**config.mk**
```make
export PLATFORM = ihp-sg13g2
export DESIGN_NAME = frame_min_len_pad
export DESIGN_NICKNAME = d
export VERILOG_FILES = /design/src/rtl/qbu_tx_pkg.sv /design/src/rtl/frame_pad_ch.sv /design/src/rtl/frame_min_len_pad.sv
export SDC_FILE = /design/constraint.sdc
export NUM_CORES = 1
export LEC_CHECK = 0
export CAP_MARGIN = 20
export CORE_UTILIZATION = 55
export CTS_CLUSTER_SIZE = 6
export DETAILED_ROUTE_END_ITERATION = 8
export DONT_BUFFER_PORTS = 1
export PLACE_DENSITY = 0.73
export SETUP_SLACK_MARGIN = 0.02
export SLEW_MARGIN = 10
export SYNTH_ARGS = -nofsm -noshare
export SYNTH_HDL_FRONTEND = slang
export SYNTH_SLANG_ARGS = --single-unit
```
**constraint.sdc**
```tcl
create_clock -name i_clk -period 7.4 [get_ports i_clk]
set_clock_uncertainty 0.15 [all_clocks]
set_input_delay 1.48 -clock i_clk [delete_from_list [all_inputs] [get_ports i_clk]]
set_output_delay 1.48 -clock i_clk [all_outputs]
set_load 0.01 [all_outputs]
```
**src/rtl/qbu_tx_pkg.sv**
```systemverilog
// qbu_tx_pkg: shared types and helpers for the qbu_tx minimum-length padding path
package qbu_tx_pkg;
  typedef enum logic [1:0] {IDLE, PASS, PAD} pad_state_t;
  localparam int MIN_LEN_DEFAULT = 46;
  function automatic logic [15:0] popcount_keep(input logic [63:0] keep);
    logic [15:0] n;
    n = '0;
    for (int i = 0; i < 64; i++) n = n + 16'(keep[i]);
    return n;
  endfunction
endpackage

```
**src/rtl/frame_pad_ch.sv**
```systemverilog
// frame_pad_ch: one AXIS channel that zero-pads short frames up to MIN_LEN bytes
module frame_pad_ch
  import qbu_tx_pkg::*;
#(
  parameter int DATA_W = 8,
  parameter int MIN_LEN = MIN_LEN_DEFAULT,
  parameter bit PAD_EN = 1'b1
) (
  input  logic                  i_clk,
  input  logic                  i_rst,
  input  logic [DATA_W-1:0]     i_data,
  input  logic [15:0]           i_user,
  input  logic [DATA_W/8-1:0]   i_keep,
  input  logic                  i_last,
  input  logic                  i_valid,
  input  logic [15:0]           i_type,
  output logic                  o_ready,
  output logic [DATA_W-1:0]     o_data,
  output logic [15:0]           o_user,
  output logic [DATA_W/8-1:0]   o_keep,
  output logic                  o_last,
  output logic                  o_valid,
  output logic [15:0]           o_type,
  input  logic                  i_ready,
  output logic                  o_pad_act
);
  localparam int BYTES = DATA_W / 8;
  localparam logic [16:0] MIN_L = 17'(MIN_LEN);
  localparam logic [16:0] BYTES_L = 17'(BYTES);
  pad_state_t state, state_n;
  logic [15:0] cnt, cnt_n, cap_user, cap_type, usr, typ;
  logic [16:0] sum, rem;
  logic [DATA_W-1:0] lane_mask, data_n;
  logic [BYTES-1:0] rem_keep, keep_n;
  logic acc, load, last_n, tail;
  assign o_ready = !i_rst && (!o_valid || i_ready) && state != PAD;
  assign acc = i_valid && o_ready;
  assign load = acc || (state == PAD && (!o_valid || i_ready));
  assign o_pad_act = state == PAD;
  assign usr = state == IDLE ? i_user : cap_user;
  assign typ = state == IDLE ? i_type : cap_type;
  assign sum = {1'b0, cnt} + {1'b0, popcount_keep(64'(i_keep))};
  assign rem = MIN_L - {1'b0, cnt};
  assign tail = rem <= BYTES_L;
  always_comb begin
    lane_mask = '0;
    rem_keep = '0;
    for (int i = 0; i < BYTES; i++) begin
      lane_mask[i*8 +: 8] = {8{i_keep[i]}};
      rem_keep[i] = 17'(i) < rem;
    end
  end
  // a short last beat and a pad beat share the same tail rule on the remaining byte count
  always_comb begin
    state_n = state;
    cnt_n = cnt;
    data_n = i_data;
    keep_n = i_keep;
    last_n = i_last;
    if (state == PAD) begin
      data_n = '0;
      keep_n = tail ? rem_keep : '1;
      last_n = tail;
      if (load) begin
        state_n = tail ? IDLE : PAD;
        cnt_n = tail ? '0 : cnt + 16'(BYTES);
      end
    end else if (acc) begin
      if (!i_last) begin
        state_n = PASS;
        cnt_n = sum >= MIN_L ? 16'(MIN_LEN) : sum[15:0];
      end else if (!PAD_EN || sum >= MIN_L) begin
        state_n = IDLE;
        cnt_n = '0;
      end else begin
        data_n = i_data & lane_mask;
        keep_n = tail ? rem_keep : '1;
        last_n = tail;
        state_n = tail ? IDLE : PAD;
        cnt_n = tail ? '0 : cnt + 16'(BYTES);
      end
    end
  end
  always_ff @(posedge i_clk or posedge i_rst) begin
    if (i_rst) begin
      state <= IDLE;
      cnt <= '0;
      cap_user <= '0;
      cap_type <= '0;
      o_data <= '0;
      o_user <= '0;
      o_keep <= '0;
      o_last <= 1'b0;
      o_valid <= 1'b0;
      o_type <= '0;
    end else begin
      state <= state_n;
      cnt <= cnt_n;
      o_valid <= load || (o_valid && !i_ready);
      if (acc && state == IDLE) begin
        cap_user <= i_user;
        cap_type <= i_type;
      end
      if (load) begin
        o_data <= data_n;
        o_keep <= keep_n;
        o_last <= last_n;
        o_type <= typ;
        o_user <= (PAD_EN && usr < 16'(MIN_LEN)) ? 16'(MIN_LEN) : usr;
      end
    end
  end
endmodule

```
**src/rtl/frame_min_len_pad.sv**
```systemverilog
// frame_min_len_pad: multi-channel minimum-frame-length enforcer for the qbu_tx path
module frame_min_len_pad
  import qbu_tx_pkg::*;
#(
  parameter int NUM_CH = 2,
  parameter int DATA_W = 8,
  parameter int MIN_LEN = MIN_LEN_DEFAULT,
  parameter logic [NUM_CH-1:0] PAD_EN = '1
) (
  input  logic                           i_clk,
  input  logic                           i_rst,
  input  logic [NUM_CH*DATA_W-1:0]       i_data,
  input  logic [NUM_CH*16-1:0]           i_user,
  input  logic [NUM_CH*(DATA_W/8)-1:0]   i_keep,
  input  logic [NUM_CH-1:0]              i_last,
  input  logic [NUM_CH-1:0]              i_valid,
  input  logic [NUM_CH*16-1:0]           i_type,
  output logic [NUM_CH-1:0]              o_ready,
  output logic [NUM_CH*DATA_W-1:0]       o_data,
  output logic [NUM_CH*16-1:0]           o_user,
  output logic [NUM_CH*(DATA_W/8)-1:0]   o_keep,
  output logic [NUM_CH-1:0]              o_last,
  output logic [NUM_CH-1:0]              o_valid,
  output logic [NUM_CH*16-1:0]           o_type,
  input  logic [NUM_CH-1:0]              i_ready,
  output logic [NUM_CH-1:0]              o_pad_act
);
  localparam int BYTES = DATA_W / 8;
  for (genvar c = 0; c < NUM_CH; c++) begin : g_ch
    frame_pad_ch #(
      .DATA_W (DATA_W),
      .MIN_LEN(MIN_LEN),
      .PAD_EN (PAD_EN[c])
    ) u_ch (
      .i_clk    (i_clk),
      .i_rst    (i_rst),
      .i_data   (i_data[c*DATA_W +: DATA_W]),
      .i_user   (i_user[c*16 +: 16]),
      .i_keep   (i_keep[c*BYTES +: BYTES]),
      .i_last   (i_last[c]),
      .i_valid  (i_valid[c]),
      .i_type   (i_type[c*16 +: 16]),
      .o_ready  (o_ready[c]),
      .o_data   (o_data[c*DATA_W +: DATA_W]),
      .o_user   (o_user[c*16 +: 16]),
      .o_keep   (o_keep[c*BYTES +: BYTES]),
      .o_last   (o_last[c]),
      .o_valid  (o_valid[c]),
      .o_type   (o_type[c*16 +: 16]),
      .i_ready  (i_ready[c]),
      .o_pad_act(o_pad_act[c])
    );
  end
endmodule
```
==> results.json <==
{
  "grt_pass1_wl_um": 51500,
  "status": "finished with violations",
  "grt_overflow_total": 0,
  "fp.dieArea_mm2": 0.0456,
  "ant_nets": 0,
  "cts_root_buf": "buf_8",
  "p_sw_share_pct": 26.4,
  "taps": 0,
  "ys_top_cells_by_count": "186 x dfrbpq_1, 125 x o21ai_1, 103 x nand2_1",
  "grt_max_degree": 17,
  "seqPwrFrac_pct": 53.7,
  "synth_cell_type_count": 32,
  "violations": "max-fanout violations",
  "leakagePower_nw": 876,
  "synthCells": 1034,
  "cp-start-kind": "input port",
  "io_buffers": 0,
  "cp_slowest_cell": "nor3_1",
  "worst_pin_slew_ns": 0.508,
  "synthTopCellsByArea": "dfrbpq_1 52%, mux2_1 7.8%, o21ai_1 6.5%",
  "maxSlewHeadroom_pct": 79.7,
  "critPathKind": "input port to output pin",
  "cp_data_required_time_ns": 5.77,
  "viasPerCell": 6.85,
  "clock_path_buffers": 3,
  "slew_violations": 0,
  "cts-buffers-inserted": 49,
  "reg2reg_slack_ns": 5.00,
  "holdWs_ns": 0.163,
  "cts_tree": "built",
  "remaining_drc_errors": 0,
  "drt_pass1_iterations": 4,
  "insertion_delay_ns": 0.37,
  "synth_flop_cell": "dfrbpq_1",
  "worstPathArrival_ns": 1.72,
  "critPathLaunch": "i_ready[1]",
  "grt_pass1_vias": 7487,
  "period_share_pct": 45.3,
  "track_usage_pct": 9.75,
  "cp_cell_sequence": "nor2b_1, nor3_1",
  "yosysMostFrequentCell": "dfrbpq_1",
  "clock.fmax_mhz": 298,
  "core_mm2": 0.0310,
  "antenna_found_initial": 0,
  "fin_crit_ns": 3.35,
  "p_clk_share_pct": 23.5,
  "syn_nets": 1124,
  "p_per_area_mw_per_mm2": 215,
  "ys_warn_count": 1,
  "num_rows": 46,
  "p_sw_mw": 1.07,
  "cts_resized": 0,
  "cts_post_setup_buffers_inserted": 0,
  "cts.sinks": 186,
  "highest_layer": "Metal5",
  "ys_ff_latch": 186,
  "pwr-share-comb_pct": 22.8,
  "h-tree-depth": 5,
  "dp.cells": 1037,
  "setup_viol": 0,
  "yosys.area.top_type_share_pct": 51.9,
  "metal4WireLength_um": 1060,
  "cap_viol_max_count": 0,
  "hpwl_um": 26300,
  "io_pins": 180,
  "wl_metal2_um": 17500,
  "wl_um": 33500,
  "cts.clk_slew.worst_paths_ns": 0.03,
  "wl_metal3_um": 15000,
  "syn_area_mm2": 0.0175,
  "gp_congestion": 0.521,
  "start_util_pct": 56.7,
  "setup_tns_ns": 0,
  "hold_viol_final": 0,
  "holdCritStartpoint": "g_ch[0].u_ch.cap_type[8]",
  "drv_fanout": 1,
  "layout.nets": 1178,
  "critPathMaxFanout": 2,
  "syn_avg_cell_area_um2": 17.0,
  "grt_setup_unrepaired": "no",
  "worstSetupEndpointType": "output pin",
  "die_w_um": 214,
  "fin_area_mm2": 0.0189,
  "layoutNonFillerInstCount": 1092,
  "place_area_mm2": 0.0174,
  "utilization_pct": 61.0,
  "die_y_um": 214,
  "area_growth_pct": 7.71,
  "min_path_type": "flip-flop to flip-flop",
  "wl_per_cell_um": 30.7,
  "synth_area_leader_cell": "dfrbpq_1",
  "r2r_start": "g_ch[0].u_ch.state[0]",
  "layout-drive-gt1-share_pct": 4.85,
  "cpPeakStageDelay_ns": 0.21,
  "p_int_mw": 3.00,
  "ys_seq_area_share_pct": 51.9,
  "path_buf_inv": 0,
  "num_vias": 7483,
  "n_antenna_cell": 0,
  "cts_hold_buffers": 0,
  "dr.first_iter.drc_count": 445,
  "crit_family": "simple AND/OR/NAND/NOR gates",
  "irDropWorstVdd_mv": 1.75
}
==> cells in the final DEF (no fill, tap or decap) <==
master / n
dfrbpq_1: 186
o21ai_1: 125
nand2_1: 103
buf_1: 100
a21oi_1: 87
mux2_1: 75
nor2b_1: 58
nor2_1: 47
inv_1: 40
nand3_1: 36
buf_8: 33
and2_1: 23
nand2b_1: 22
a21o_1: 21
a22oi_1: 19
nor3_1: 17
buf_16: 16
nor4_1: 15
nand4_1: 13
xor2_1: 9
and4_1: 8
or2_1: 8
and3_1: 7
xnor2_1: 6
a221oi_1: 5
or3_1: 5
nor4_2: 3
nand3b_1: 2
or4_1: 2
nor3_2: 1
==> area by class of cell <==
type	count	area, µm²
fill	1578	12100
sequential	186	9110
multi-input combinational	717	7330
clock buffer	49	1500
timing repair buffer	100	726
inverter	34	185
clock inverter	6	32.7
==> power groups by stage <==
stage,clock (mW),combinational (mW),sequential (mW)
global route,1.01,1.03,2.23
detailed placement,0,0.920,2.21
global placement,0,0.899,2.20
floorplan,0,0.802,2.11
CTS,0.964,0.923,2.20
finish,0.955,0.928,2.19
==> worst paths after layout <==
path | to | depth (start not counted)
hold reg to reg | g_ch[0].u_ch.cap_type[8] | 1
max in group asynchronous | g_ch[1].u_ch.o_user[5] | 6
setup / recovery | o_ready[1] | 2
hold / removal | g_ch[0].u_ch.cap_type[8] | 1
setup reg to reg | g_ch[0].u_ch.o_user[15] | 11
min in group asynchronous | g_ch[1].u_ch.cnt[2] | 1
==> state kept, by name (all words and copies together) (netlist names), 4 cells and up <==
name,flops
g_ch.u_ch.state,4
g_ch.u_ch.cnt,32
g_ch.u_ch.cap_user,32
g_ch.u_ch.o_user,32
g_ch.u_ch.cap_type,32
g_ch.u_ch.o_type,32
g_ch.u_ch.o_data,16
==> logic make-up (layout without fill, tap and decap cells) <==
| family | Yosys count | after routing | synth area share, % |
|---|---|---|---|
| AND/OR/NAND/NOR | 370 | 370 | 18.7 |
| AO/OA/AOI/OAI | 257 | 257 | 14.1 |
| flip-flops | 186 | 186 | 51.9 |
| buffers and inverters | 131 | 189 | 6.25 |
| multiplexers | 75 | 75 | 7.76 |
| XOR/XNOR | 15 | 15 | 1.24 |
==> stage by stage <==
step / worst slack (ns) / total power, mW
5_1_grt: 4.01 / 4.27
6_report: 4.05 / 4.07
3_3_place_gp: 4.01 / 3.10
3_5_place_dp: 3.92 / 3.13
4_1_cts: 4.05 / 4.08
2_1_floorplan: 1.74 / 2.91
==> routing by layer <==
layer	GRT usage, %	vias to the layer above
Metal3	15.5	164
Metal1	-	3820
Metal4	0.145	2
Metal5	0	-
Metal2	24.3	3497
No activity file was read; power rests on OpenSTA's default activity.
